`config.mk`:
```
export PLATFORM = asap7
export DESIGN_NAME = tc_rst_seq
export DESIGN_NICKNAME = d
export VERILOG_FILES = /design/src/rtl/tc_rst_seq.sv
export SDC_FILE = /design/constraint.sdc
export NUM_CORES = 1
export LEC_CHECK = 0
export ABC_AREA = 0
export BUFFER_PORTS_ARGS = -buffer_cell BUFx2_ASAP7_75t_R
export CAP_MARGIN = 20
export CORE_ASPECT_RATIO = 0.5
export CORE_MARGIN = 0.5
export CORE_UTILIZATION = 45
export CORNER = BC
export CTS_CLUSTER_DIAMETER = 30
export CTS_CLUSTER_SIZE = 40
export DETAILED_ROUTE_END_ITERATION = 7
export GPL_TIMING_DRIVEN = 0
export PLACE_DENSITY = 0.73
export SETUP_SLACK_MARGIN = 2.0
export SLEW_MARGIN = 20
export SYNTH_ARGS = -nofsm -noshare
export SYNTH_HDL_FRONTEND = slang
export SYNTH_SLANG_ARGS = --single-unit
```
`constraint.sdc`:
```
# times in ps, capacitances in fF
create_clock -name clk125 -period 310 [get_ports clk125]
set_input_delay 62 -clock clk125 [delete_from_list [all_inputs] [get_ports clk125]]
set_output_delay 62 -clock clk125 [all_outputs]
set_load 1 [all_outputs]
```
`src/rtl/tc_rst_seq.sv`:
```
// ---------------------------------------------------------------------------
// tc_rst_seq
//
// Staged reset sequencer. After the lock-qualified generator reset (rsti)
// deasserts, all downstream resets are held for HOLD_CYC cycles. The stages
// are then released one at a time in index order. Each release waits for the
// previous stage's synchronized ready acknowledge. A stage that never comes
// up within TMO_CYC cycles, or that drops its ready once everything is
// running, latches a sticky fault. A soft_rst pulse restarts the whole
// sequence from any state.
//
// Ports
//   clk125    in   1       single clock for the block
//   rsti      in   1       asynchronous active-high reset
//   soft_rst  in   1       synchronous one-cycle restart pulse
//   stg_rdy   in   STAGES  per-stage ready acknowledges (may be asynchronous)
//   stg_rst   out  STAGES  per-stage active-high resets (registered)
//   all_rdy   out  1       every stage released and ready (registered)
//   err       out  1       sticky timeout/dropout fault (registered)
//   err_stg   out  3       faulting stage index, valid while err is high
// ---------------------------------------------------------------------------
module tc_rst_seq #(
    parameter int STAGES   = 4,
    parameter int HOLD_CYC = 1024,
    parameter int TMO_CYC  = 65536
) (
    input  logic              clk125,
    input  logic              rsti,
    input  logic              soft_rst,
    input  logic [STAGES-1:0] stg_rdy,
    output logic [STAGES-1:0] stg_rst,
    output logic              all_rdy,
    output logic              err,
    output logic [2:0]        err_stg
);

    localparam int HW = $clog2(HOLD_CYC);
    localparam int TW = $clog2(TMO_CYC);

    localparam logic [HW-1:0] HOLD_LAST = HW'(HOLD_CYC - 1);
    localparam logic [TW-1:0] TMO_LAST  = TW'(TMO_CYC - 1);
    localparam logic [2:0]    IDX_LAST  = 3'(STAGES - 1);

    typedef enum logic [1:0] {
        ST_HOLD  = 2'd0,
        ST_WAIT  = 2'd1,
        ST_RUN   = 2'd2,
        ST_FAULT = 2'd3
    } state_t;

    // Lowest stage index whose ready is low; 0 when none is low.
    function automatic logic [2:0] first_zero(input logic [STAGES-1:0] v);
        logic [2:0] r;
        r = 3'd0;
        for (int i = STAGES - 1; i >= 0; i--) begin
            if (!v[i]) begin
                r = 3'(i);
            end else begin
                r = r;
            end
        end
        return r;
    endfunction

    logic [STAGES-1:0] sync1_q;
    logic [STAGES-1:0] rdy_s_q;

    state_t            state_q,   state_d;
    logic [HW-1:0]     hold_q,    hold_d;
    logic [TW-1:0]     tmo_q,     tmo_d;
    logic [2:0]        idx_q,     idx_d;
    logic [2:0]        err_stg_q, err_stg_d;
    logic [STAGES-1:0] stg_rst_q, stg_rst_d;
    logic              all_rdy_q, all_rdy_d;
    logic              err_q,     err_d;

    logic [7:0]        rdy_pad_s;
    logic              rdy_cur_s;

    // Two-flop synchronizer for the possibly asynchronous ready inputs.
    always_ff @(posedge clk125 or posedge rsti) begin
        if (rsti) begin
            sync1_q <= '0;
            rdy_s_q <= '0;
        end else begin
            sync1_q <= stg_rdy;
            rdy_s_q <= sync1_q;
        end
    end

    // Widen the synchronized readies to eight bits so the 3-bit stage index
    // can select from them for any STAGES value.
    always_comb begin
        rdy_pad_s = 8'h00;
        for (int i = 0; i < STAGES; i++) begin
            rdy_pad_s[i] = rdy_s_q[i];
        end
        rdy_cur_s = rdy_pad_s[idx_q];
    end

    // FSM state and counter registers.
    always_ff @(posedge clk125 or posedge rsti) begin
        if (rsti) begin
            state_q   <= ST_HOLD;
            hold_q    <= '0;
            tmo_q     <= '0;
            idx_q     <= 3'd0;
            err_stg_q <= 3'd0;
        end else begin
            state_q   <= state_d;
            hold_q    <= hold_d;
            tmo_q     <= tmo_d;
            idx_q     <= idx_d;
            err_stg_q <= err_stg_d;
        end
    end

    // Next-state logic. soft_rst overrides every other transition. In WAIT a
    // ready is checked before the timeout, so a ready arriving on the
    // terminal count still advances the sequence.
    always_comb begin
        state_d   = state_q;
        hold_d    = hold_q;
        tmo_d     = tmo_q;
        idx_d     = idx_q;
        err_stg_d = err_stg_q;
        if (soft_rst) begin
            state_d   = ST_HOLD;
            hold_d    = '0;
            tmo_d     = '0;
            idx_d     = 3'd0;
            err_stg_d = 3'd0;
        end else begin
            case (state_q)
                ST_HOLD: begin
                    if (hold_q == HOLD_LAST) begin
                        state_d = ST_WAIT;
                        hold_d  = '0;
                        idx_d   = 3'd0;
                        tmo_d   = '0;
                    end else begin
                        hold_d  = hold_q + HW'(1);
                    end
                end
                ST_WAIT: begin
                    if (rdy_cur_s) begin
                        tmo_d = '0;
                        if (idx_q == IDX_LAST) begin
                            state_d = ST_RUN;
                        end else begin
                            idx_d = idx_q + 3'd1;
                        end
                    end else if (tmo_q == TMO_LAST) begin
                        state_d   = ST_FAULT;
                        tmo_d     = '0;
                        err_stg_d = idx_q;
                    end else begin
                        tmo_d = tmo_q + TW'(1);
                    end
                end
                ST_RUN: begin
                    // Earlier stages' readies are only re-checked here, not
                    // while later stages are still being brought up.
                    if (!(&rdy_s_q)) begin
                        state_d   = ST_FAULT;
                        err_stg_d = first_zero(rdy_s_q);
                    end else begin
                        state_d   = ST_RUN;
                    end
                end
                ST_FAULT: begin
                    state_d = ST_FAULT;
                end
                default: begin
                    state_d   = ST_HOLD;
                    hold_d    = '0;
                    tmo_d     = '0;
                    idx_d     = 3'd0;
                    err_stg_d = 3'd0;
                end
            endcase
        end
    end

    // Output decode from the next state so the registered outputs change on
    // the same edge as the state they describe.
    always_comb begin
        stg_rst_d = '1;
        all_rdy_d = 1'b0;
        err_d     = 1'b0;
        case (state_d)
            ST_HOLD: begin
                stg_rst_d = '1;
            end
            ST_WAIT: begin
                for (int i = 0; i < STAGES; i++) begin
                    if (i <= int'(idx_d)) begin
                        stg_rst_d[i] = 1'b0;
                    end else begin
                        stg_rst_d[i] = 1'b1;
                    end
                end
            end
            ST_RUN: begin
                stg_rst_d = '0;
                all_rdy_d = 1'b1;
            end
            ST_FAULT: begin
                stg_rst_d = '1;
                err_d     = 1'b1;
            end
            default: begin
                stg_rst_d = '1;
            end
        endcase
    end

    // Output registers.
    always_ff @(posedge clk125 or posedge rsti) begin
        if (rsti) begin
            stg_rst_q <= '1;
            all_rdy_q <= 1'b0;
            err_q     <= 1'b0;
        end else begin
            stg_rst_q <= stg_rst_d;
            all_rdy_q <= all_rdy_d;
            err_q     <= err_d;
        end
    end

    assign stg_rst = stg_rst_q;
    assign all_rdy = all_rdy_q;
    assign err     = err_q;
    assign err_stg = err_stg_q;

endmodule

```
# Word-level counts from Yosys, hierarchy flattened

Index checks and enable logic that the tools add are counted.

Add/sub/neg operators: 3
Magnitude comparators: 4
Equal/unequal tests: 13
Multiplexer cells: 37
Reductions and logical operators: 9

Operator list:

| operator                | count |
|---|---|
| $mux W16                | 4 |
| $mux W3                 | 11 |
| $pmux W16 S2            | 1 |
| $mux W10                | 3 |
| $add A16 B1 Y16 const B | 1 |
| $eq A16 B16 Y1 const B  | 1 |
| $mux W2                 | 6 |
| $ne A3 B3 Y1 const B    | 4 |
| $pmux W3 S2             | 2 |
| $pmux W4 S3             | 1 |
| $add A10 B1 Y10 const B | 1 |
| $eq A10 B10 Y1 const B  | 1 |
| $eq A2 B2 Y1 const B    | 4 |
| $pmux W2 S4             | 1 |
| $reduce_and A4 Y1       | 2 |
| $mux W1                 | 7 |
| $le A2 B3 Y1 const A    | 2 |
| $reduce_bool A3 Y1      | 2 |
| $eq A2 B1 Y1 const B    | 2 |
| $logic_not A2 Y1        | 2 |
| $lt A3 B4 Y1 const B    | 1 |
| $add A3 B1 Y3 const B   | 1 |
| $bmux W1 S3             | 1 |
| $eq A3 B2 Y1 const B    | 1 |
| 4 further kinds         | 4 |

Register bits after elaboration: 48
Bits of input ports: 7
Output and inout bits: 9

# Logic depth before layout (Yosys ltp)

Gate-level depths: netlist of run 1.

Word-level depth: 8
Mapped depth: 7
Mapped depth without buffers: 6

# Worst setup path after synthesis of run 1

Ideal clock, no wire load.

Path type: register to register
Start: register hold_q[3]
End: register tmo_q[13]
Library setup time: 14.6 ps
Arrival: 219.8 ps
Required time: 295.4 ps
Setup slack: 75.5 ps
Stages on the path, launching flop included: 7
Buffers on the path: 0
Clock period less this slack: 234.5 ps
Cells stage by stage: DFFASRHQNx1 > OR4x1 > OR4x1 > AO21x2 > OR4x1 > XOR2x2 > AND2x2

Longest elaborated chain between the ends: 3

RTL lines:

| element                            | line | source |
|---|---|---|
| from (decl)                        | 69   | `logic [HW-1:0] hold_q, hold_d;` |
| from (signal assigned)             | 111  | `hold_q <= hold_d;` |
| $eq A10 B10 Y1                     | 136  | `if (hold_q == HOLD_LAST) begin` |
| $ne A3 B3 Y1 (no source line)      | --   |  |
| $reduce_and A2 Y1 (no source line) | --   |  |
| to (signal assigned)               | 112  | `tmo_q <= tmo_d;` |
| to (decl)                          | 70   | `logic [TW-1:0] tmo_q, tmo_d;` |

Every way passes these cells.
A chain may end at the register's enable or synchronous reset.

# Worst setup path in the final report of run 1

Start: register tmo_q[4]
End: register stg_rst_q[1], in the netlist stg_rst[1]

Longest elaborated chain between the ends: 8

RTL lines:

| element                                                 | line | source |
|---|---|---|
| $eq A16 B16 Y1 *                                        | 153  | `end else if (tmo_q == TMO_LAST) begin` |
| $mux W2 *                                               | 153  |  |
| $mux W2 *                                               | 146  | `if (rdy_cur_s) begin` |
| $pmux W2 S4 *                                           | 134  | `case (state_q)` |
| $mux W2 *                                               | 127  | `if (soft_rst) begin` |
| $eq A2 B2 Y1 / $logic_not A2 Y1 (equally long branches) | 191  | `case (state_d)` |
| $reduce_or A2 Y1 (no source line)                       | --   |  |
| $pmux W4 S3 *                                           | 191  |  |
| named net stg_rst_d[1]                                  | 73   | `logic [STAGES-1:0] stg_rst_q, stg_rst_d;` |
| to (signal assigned)                                    | 225  | `stg_rst_q <= stg_rst_d;` |
| to (decl)                                               | 73   |  |

Mark *: on every way through the listed nets, which the timed path passes. The rest lies on a longest branch.

==> results.py, run 1 <==
metrics = {
    "yosys": {
        "synth_ff_type": "DFFASRHQNx1",
        "ys_warn_count": 1,
        "async_flop_share": 1.00,
        "synthesis.area_um2": 34.3,
        "synth_cell_type_count": 33,
        "ys_seq_area_frac": 0.530,
        "ys_ff_latch": 48,
        "avgSynthCellArea_um2": 0.157,
        "synth_cells": 219,
    },
    "clock_network": {
        "ctsResizeCount": 0,
        "cts_htree_levels": 2,
        "clk_pin_slew_ps": 19,
        "cts_setup_buffers": 0,
        "cts-root-to-sink-buffers": 2,
        "cts_tree": "done",
        "clock-sinks": 48,
        "cts_root_buffer": "BUFx4",
        "clock_latency_ps": 43,
        "cts-buffers-inserted": 5,
        "postCtsHoldBufs": 0,
    },
    "min_path": {
        "hold_path.class": "in -> reg",
    },
    "sta": {
        "setup-violations-final": 0,
        "setup_ws_ps": 55.2,
        "clock.fmax_mhz": 3920,
        "fin_crit_sh": 0.822,
        "finClkSkew_ps": 2.50,
        "hold_violations": 0,
        "fin_crit_ps": 255,
        "tightest_slew_ps": 150,
        "max-slew-margin-rel": 0.530,
        "tns_ps": 0,
        "finalHoldWorstSlack_ps": 16.4,
        "drv_slew": 0,
        "rsz0062_at_grt": "false",
    },
    "global_routing": {
        "overflow": 0,
        "grt_max_degree": 49,
        "grt_pass1_vias": 1933,
        "grt_pass1_wl_um": 877,
        "grtUsageTotal": 0.0733,
    },
    "floorplan": {
        "row_count": 22,
        "fp.dieH_um": 7.18,
        "ios": 16,
        "coreArea_um2": 72.8,
        "die_area_um2": 95.8,
        "initial_utilization": 0.471,
        "die_w_um": 13.4,
    },
    "finish": {
        "nets": 294,
        "antenna-diode-count": 0,
        "seq_area_um2": 18.2,
        "final_cells": 331,
        "multi_input_area_um2": 14.6,
        "fin_util": 0.543,
        "area_growth_pct": 15.1,
        "drive_above_1_share": 0.251,
        "fillers": 380,
        "final_cell_mix": "DFFASRHQNx1, TIEHIx1, INVx1",
    },
    "drt": {
        "drt_iter0_markers": 51,
        "totalWireLength_um": 525,
        "wl_m2_um": 210,
        "wl_m3_um": 259,
        "m4_length_um": 41,
        "drc": 0,
        "antenna_left": 0,
        "vias": 2198,
        "viasPerCell": 6.64,
        "dr.pass1.iters": 3,
        "wl_per_cell_um": 1.59,
    },
    "placement": {
        "dpl.hpwl_um": 383,
        "dp_slack_ps": 61.9,
        "gp_congestion": 0.551,
        "dp.cells": 324,
        "io_buffers": 14,
    },
    "pwr": {
        "p_clk_frac": 0.433,
        "p_sw_uw": 89.8,
        "switching_share": 0.292,
        "p_per_area_nw_per_um2": 7780,
        "internal_power_uw": 218,
        "vdd_ir_drop_max_v": 0.00268,
        "p_comb_frac": 0.080,
        "power_frac_seq": 0.486,
        "power.leakage_uw": 0.0177,
    },
    "run": {
        "drv_cap": 0,
    },
    "setup_path": {
        "start_kind": "register",
        "path_class": "reg -> reg",
        "r2r_slack_ps": 55,
        "worstPathArrival_ps": 285,
        "crit_path_max_fanout": 6,
        "end_kind": "register",
        "cp.required_ps": 340,
    },
    "outcome": {
        "status": "complete, no violations",
    },
}
==> worst paths after layout <==
kind,start,end,depth (start not counted)
max,tmo_q[4],stg_rst[1],6
min,stg_rdy[1],sync1_q[1],1
max reg2reg,tmo_q[4],stg_rst[1],6
min reg2reg,sync1_q[3],rdy_s_q[3],1
max in group asynchronous,rsti,stg_rst[1],2
min in group asynchronous,rsti,err,2
==> Yosys cell counts (2+ instances only) <==
library cell	number	area share
AOI21x1	3	0.010
XOR2x2	8	0.037
DFFASRHQNx1	48	0.53
OA21x2	5	0.015
OR3x1	12	0.031
AO221x2	3	0.014
OAI21x1	13	0.044
OA211x2	2	0.0068
AOI221x1	2	0.012
AND2x2	13	0.033
OR2x2	8	0.020
AO21x1	4	0.010
OR5x1	4	0.014
NAND2x1	15	0.038
INVx1	25	0.032
NOR2x1	5	0.013
OR4x1	12	0.036
AND3x1	19	0.048
BUFx2	4	0.0085
==> area by class of cell <==
cell class	instances	share of cell area
Buffer	5	0.00959
Clock buffer	7	0.0207
Inverter	26	0.0295
Multi-Input combinational cell	139	0.368
Sequential cell	48	0.461
Tap cell	44	0.0325
Tie cell	48	0.0531
Timing Repair Buffer	14	0.0258
==> power groups by stage <==
stage | sequential, uW | clock [uW] | combinational, uW
2_1_floorplan | 154 | 0 | 20.9
6_report | 150 | 133 | 24.7
3_3_place_gp | 154 | 0 | 24.1
3_5_place_dp | 154 | 0 | 24.5
5_1_grt | 150 | 142 | 26.5
4_1_cts | 150 | 137 | 24.7
==> stage by stage <==
stage	area (um^2)	power, uW
2_1_floorplan	36.4	175
3_3_place_gp	38.7	178
3_5_place_dp	38.7	178
4_1_cts	39.5	311
5_1_grt	39.5	318
6_report	39.5	307
==> cell families after synthesis <==
| family | after synthesis | synth area share |
|---|---|---|
| buffers and inverters | 31 | 0.0446 |
| AO/OA/AOI/OAI | 37 | 0.132 |
| XOR/XNOR | 9 | 0.0421 |
| AND/OR/NAND/NOR | 93 | 0.250 |
| flip-flops | 48 | 0.530 |
| other | 1 | 0.00127 |
==> metal layers <==
layer / up-vias / GRT usage / share of wire
M3: 100 / 0.141 / 0.49
M7: - / 0 / 0
M4: 23 / 0.0251 / 0.078
M1: 842 / - / -
M6: 0 / 0 / 0
M2: 1231 / 0.175 / 0.40
M5: 2 / 0.0192 / 0.027
==> state kept, by name, indices dropped and copies added, names as in the netlist <==
name / cells
tmo_q: 16
hold_q: 10
rdy_s_q: 4
stg_rst: 4
sync1_q: 4
err_stg: 3
idx_q: 3
state_q: 2
all_rdy: 1
err: 1
==> worst max-delay path: stages (launching register included) <==
cell	delay [ps]
DFFASRHQNx1	59
OR5x1	34
OR4x2	38
AOI221x1	18
AOI211x1	37
NAND2x1	27
AO221x2	27
Power figures use the tool's default switching activity.
==> inputs of run 2 (changes only) <==
--- a/config.mk
+++ b/config.mk
@@ -16,7 +16,7 @@
 export CTS_CLUSTER_SIZE = 40
 export DETAILED_ROUTE_END_ITERATION = 7
 export GPL_TIMING_DRIVEN = 0
-export PLACE_DENSITY = 0.73
+export PLACE_DENSITY = 0.75
 export SETUP_SLACK_MARGIN = 2.0
 export SLEW_MARGIN = 20
 export SYNTH_ARGS = -nofsm -noshare
==> constraint.sdc (replaced) <==
# times in ps, capacitances in fF
create_clock -name clk125 -period 207 [get_ports clk125]
set_input_delay 41.4 -clock clk125 [delete_from_list [all_inputs] [get_ports clk125]]
set_output_delay 41.4 -clock clk125 [all_outputs]
set_load 1 [all_outputs]
==> results.py, run 2 (synthesis gave the netlist of run 1 again) <==
metrics = {
    "outcome": {
        "status": "complete, but fails checks",
        "violations": "setup timing",
    },
    "pwr": {
        "vdd_ir_drop_max_v": 0.00481,
        "p_per_area_nw_per_um2": 10700,
        "power.leakage_uw": 0.0254,
    },
    "finish": {
        "largest_reg_flops": 16,
        "fin_util": 0.608,
        "regMostFlops": "tmo_q",
        "drive_above_1_share": 0.382,
        "reg.largest.list": "tmo_q: 16 flops, hold_q: 10 flops",
        "final_cell_mix": "DFFASRHQNx1, TIEHIx1, BUFx3",
        "final_cells": 382,
        "antenna-diode-count": 0,
        "nets": 344,
        "final_area_um2": 44.3,
        "area_growth_pct": 28.9,
    },
    "sta": {
        "fin_crit_sh": 1.09,
        "max-slew-margin-rel": 0.513,
        "setup-violations-final": 23,
        "finClkSkew_ps": 3.69,
        "drv_slew": 0,
        "tightest_slew_ps": 156,
        "setup_ws_ps": -19.5,
        "rsz0062_at_grt": "true",
        "hold_violations": 0,
        "fin_crit_ps": 227,
        "finalHoldWorstSlack_ps": 6.75,
        "tns_ps": -174,
        "clock.fmax_mhz": 4410,
    },
    "placement": {
        "placed_cell_area_um2": 38.7,
        "io_buffers": 14,
        "gp_congestion": 0.548,
        "dp.cells": 324,
        "dpl.hpwl_um": 393,
    },
    "clock_network": {
        "clock-sinks": 48,
        "clk_pin_slew_ps": 20,
        "cts_tree": "done",
        "cts-buffers-inserted": 5,
        "clock_latency_ps": 45,
        "cts_htree_levels": 2,
        "cts_root_buffer": "BUFx4",
        "cts-root-to-sink-buffers": 2,
    },
    "setup_path": {
        "end_kind": "register",
        "start_kind": "register",
        "path_class": "reg -> reg",
        "crit_path_max_fanout": 4,
        "worstPathArrival_ps": 258,
        "cp.required_ps": 238,
        "reg2reg_depth": 6,
    },
    "drt": {
        "wl_m3_um": 323,
        "viasPerCell": 6.58,
        "antenna_left": 0,
        "vias": 2512,
        "dr.pass1.iters": 3,
        "drc": 0,
        "wl_m2_um": 225,
        "m4_length_um": 51,
        "totalWireLength_um": 616,
        "drt_iter0_markers": 40,
        "wl_per_cell_um": 1.61,
    },
    "run": {
        "drv_cap": 0,
    },
    "min_path": {
        "hold_path.class": "in -> reg",
        "holdPathStages": 2,
    },
    "floorplan": {
        "die_w_um": 13.4,
        "fp.dieH_um": 7.18,
        "coreArea_um2": 72.8,
        "initial_utilization": 0.471,
        "row_count": 22,
        "ios": 16,
        "die_area_um2": 95.8,
    },
    "global_routing": {
        "grt_max_degree": 49,
        "grtUsageTotal": 0.0830,
        "overflow": 0,
        "grt_pass1_wl_mm": 1.01,
        "grt_pass1_vias": 2326,
    },
}
run 2: cell type report:
class,instances,area (um^2)
Timing Repair Buffer,64,5.45
Clock buffer,6,0.685
Inverter,26,1.20
Clock inverter,2,0.175
Fill cell,341,28.6
Tap cell,44,1.28
Tie cell,48,2.10
Multi-Input combinational cell,139,14.7
Buffer,5,0.452
Sequential cell,48,18.2
run 2: timing repair:
item / in CTS / in global routing
hold endpoints to repair: 4 / 0
pin swaps: 19 / 19
hold buffers: 4 / 0
setup buffers: 32 / 14
gates cloned: 1 / 0
resized for setup: 6 / 4
endpoints found under the setup margin: 25 / 25
run 2: critical path, stage by stage, from the launching register on:
cell and delay [ps]:
DFFASRHQNx1 45, OR4x1 33, OR4x1 33, AO21x2 25, OR4x1 35, XOR2x2 27, AND2x2 14
run 2: report_power, final:
group,switching [uW],internal (uW)
Sequential,3.67,218
Clock,117,86.5
Combinational,30.2,15.9
run 2: metal layers:
| layer | share of wire | track usage | vias to the layer above |
|---|---|---|---|
| M7 | 0 | 0 | - |
| M6 | 0 | 0 | 0 |
| M5 | 0.026 | 0.0239 | 0 |
| M4 | 0.083 | 0.0238 | 20 |
| M3 | 0.52 | 0.180 | 154 |
| M2 | 0.37 | 0.177 | 1395 |
| M1 | - | - | 943 |
run 2: metrics by stage:
stage | worst slack, ps | total power (uW)
after floorplan | -26.1 | 262
after global placement | -38.4 | 267
after detailed placement | -39.5 | 267
after CTS | -17.0 | 472
after global routing | -21.7 | 487
final | -19.5 | 472
run 2: final timing paths:
check                              to       start  slack, ps
setup / recovery            tmo_q[13]   hold_q[3]        -20
hold / removal             sync1_q[1]  stg_rdy[1]          7
setup reg to reg            tmo_q[13]   hold_q[3]        -20
hold reg to reg            rdy_s_q[1]  sync1_q[1]         31
max in group asynchronous  stg_rst[0]        rsti        117
min in group asynchronous    tmo_q[3]        rsti         32
==> inputs of run 3 (changes only) <==
--- a/config.mk
+++ b/config.mk
@@ -5,18 +5,19 @@
 export SDC_FILE = /design/constraint.sdc
 export NUM_CORES = 1
 export LEC_CHECK = 0
-export ABC_AREA = 0
 export BUFFER_PORTS_ARGS = -buffer_cell BUFx2_ASAP7_75t_R
 export CAP_MARGIN = 20
+export CELL_PAD_IN_SITES_DETAIL_PLACEMENT = 1
+export CELL_PAD_IN_SITES_GLOBAL_PLACEMENT = 2
 export CORE_ASPECT_RATIO = 0.5
 export CORE_MARGIN = 0.5
-export CORE_UTILIZATION = 45
+export CORE_UTILIZATION = 38
 export CORNER = BC
 export CTS_CLUSTER_DIAMETER = 30
 export CTS_CLUSTER_SIZE = 40
 export DETAILED_ROUTE_END_ITERATION = 7
 export GPL_TIMING_DRIVEN = 0
-export PLACE_DENSITY = 0.75
+export PLACE_DENSITY = 0.85
 export SETUP_SLACK_MARGIN = 2.0
 export SLEW_MARGIN = 20
 export SYNTH_ARGS = -nofsm -noshare
==> results.py, run 3 (synthesis gave the netlist of run 1 again) <==
metrics = {
    "sta": {
        "tns_ps": -230,
        "fin_crit_sh": 1.10,
        "fin_crit_ps": 227,
        "hold_violations": 0,
        "max-slew-margin-rel": 0.510,
        "tightest_slew_ps": 157,
        "drv_slew": 0,
        "rsz0062_at_grt": "true",
        "clock.fmax_mhz": 4400,
        "setup-violations-final": 22,
        "setup_ws_ps": -20.3,
        "finClkSkew_ps": 2.66,
    },
    "clock_network": {
        "clock_latency_ps": 43,
        "cts-root-to-sink-buffers": 2,
        "clk_pin_slew_ps": 19,
        "cts_root_buffer": "BUFx4",
        "cts_tree": "done",
        "cts_htree_levels": 2,
        "cts-buffers-inserted": 5,
        "clock-sinks": 48,
    },
    "min_path": {
        "worstHoldStart": "stg_rdy[0]",
        "hold_path.class": "in -> reg",
    },
    "setup_path": {
        "path_class": "reg -> reg",
        "startpoint": "hold_q[5]",
        "end_kind": "register",
        "worstPathArrival_ps": 256,
        "timing.rr.start": "hold_q[5]",
        "crit_path_max_fanout": 5,
        "start_kind": "register",
        "r2r_slack_ps": -20,
        "cp.required_ps": 236,
    },
    "drt": {
        "vias": 2454,
        "routed.top_layer": "M5",
        "wl_m2_um": 270,
        "wl_per_cell_um": 1.71,
        "m4_length_um": 34,
        "viasPerCell": 6.44,
        "antenna_left": 0,
        "drc": 0,
        "totalWireLength_um": 651,
        "wl_m3_um": 332,
        "dr.pass1.iters": 4,
        "drt_iter0_markers": 58,
    },
    "floorplan": {
        "coreArea_um2": 86.8,
        "fp.dieH_um": 7.72,
        "initial_utilization": 0.395,
        "die_area_um2": 111,
        "row_count": 24,
        "die_w_um": 14.4,
        "ios": 16,
    },
    "global_routing": {
        "grt_pass1_wl_mm": 1.06,
        "grtUsageTotal": 0.0748,
        "grt_pass1_vias": 2341,
        "overflow": 0,
        "grt_max_degree": 49,
    },
    "pwr": {
        "vdd_ir_drop_max_v": 0.00292,
        "p_per_area_nw_per_um2": 10600,
        "power.leakage_uw": 0.0247,
        "p_clk_frac": 0.425,
        "p_comb_frac": 0.098,
        "internal_power_uw": 327,
        "switching_share": 0.300,
        "power_frac_seq": 0.477,
        "p_sw_uw": 140,
    },
    "finish": {
        "regMostFlops": "tmo_q",
        "final_area_um2": 44.0,
        "antenna-diode-count": 0,
        "area_growth_pct": 28.3,
        "fillers": 575,
        "largest_reg_flops": 16,
        "drive_above_1_share": 0.378,
        "final_cell_mix": "DFFASRHQNx1, TIEHIx1, BUFx3",
        "reg.largest.list": "tmo_q: 16 flops, hold_q: 10 flops",
        "nets": 339,
    },
    "outcome": {
        "violations": "setup timing",
        "status": "complete, but fails checks",
    },
    "run": {
        "drv_cap": 0,
    },
    "placement": {
        "io_buffers": 14,
        "gp_congestion": 0.593,
        "dpl.hpwl_um": 420,
        "placed_cell_area_um2": 38.8,
    },
}
[run 3: repair_timing]
item                                   in CTS  in global routing
gates cloned                                0                  1
setup buffers                              34                  7
hold buffers                                4                  0
setup endpoints to repair                  25                 24
pin swaps                                  20                 10
endpoints found under the hold margin       4                  0
gates resized for setup                     6                  6
[run 3: cell type report]
cell class | instances | area [um^2] | area share
sequential | 48 | 18.2 | 0.413
multi-input combinational | 139 | 14.8 | 0.336
timing repair buffer | 59 | 5.07 | 0.115
tie | 48 | 2.10 | 0.0477
tap | 48 | 1.40 | 0.0318
inverter | 26 | 1.20 | 0.0272
clock buffer | 8 | 0.831 | 0.0189
buffer | 5 | 0.452 | 0.0103
[run 3: per-stage QoR]
step	std cells	hold WS (ps)	total power (uW)	util	worst slack [ps]
floorplan	266	30.8	262	-	-26.1
global placement	328	31.0	267	0.447	-40.0
detailed placement	328	31.4	268	0.448	-39.1
CTS	373	6.41	470	0.496	-26.1
global route	381	4.76	485	0.507	-25.4
finish	381	7.73	466	0.507	-20.3
[run 3: critical path: stages, from the launching register on]
cell and delay [ps]:
DFFASRHQNx1 54, OR2x2 27, OR4x2 36, AO21x2 23, BUFx3 15, OR3x1 24, OR2x2 21, AOI221x1 10
[run 3: per-layer routing]
metal / GRT usage / vias to the layer above
M7: 0 / -
M6: 0 / 0
M5: 0.0192 / 0
M4: 0.0219 / 21
M3: 0.151 / 97
M2: 0.173 / 1403
M1: - / 933
[run 3: path summary, 6_finish.rpt]
kind,to,depth (start not counted)
min reg2reg,rdy_s_q[0],1
min,sync1_q[0],2
min in group asynchronous,tmo_q[1],2
max,tmo_q[15],7
max reg2reg,tmo_q[15],7
max in group asynchronous,stg_rst[3],2
[run 3: power by group through the flow]
| stage | registers (uW) | logic (uW) | clock network (uW) |
|---|---|---|---|
| final | 223 | 45.6 | 198 |
| after global routing | 223 | 48.3 | 214 |
| after CTS | 223 | 42.7 | 205 |
| after detailed placement | 231 | 37.1 | 0 |
| after floorplan | 230 | 31.5 | 0 |
| after global placement | 230 | 36.6 | 0 |
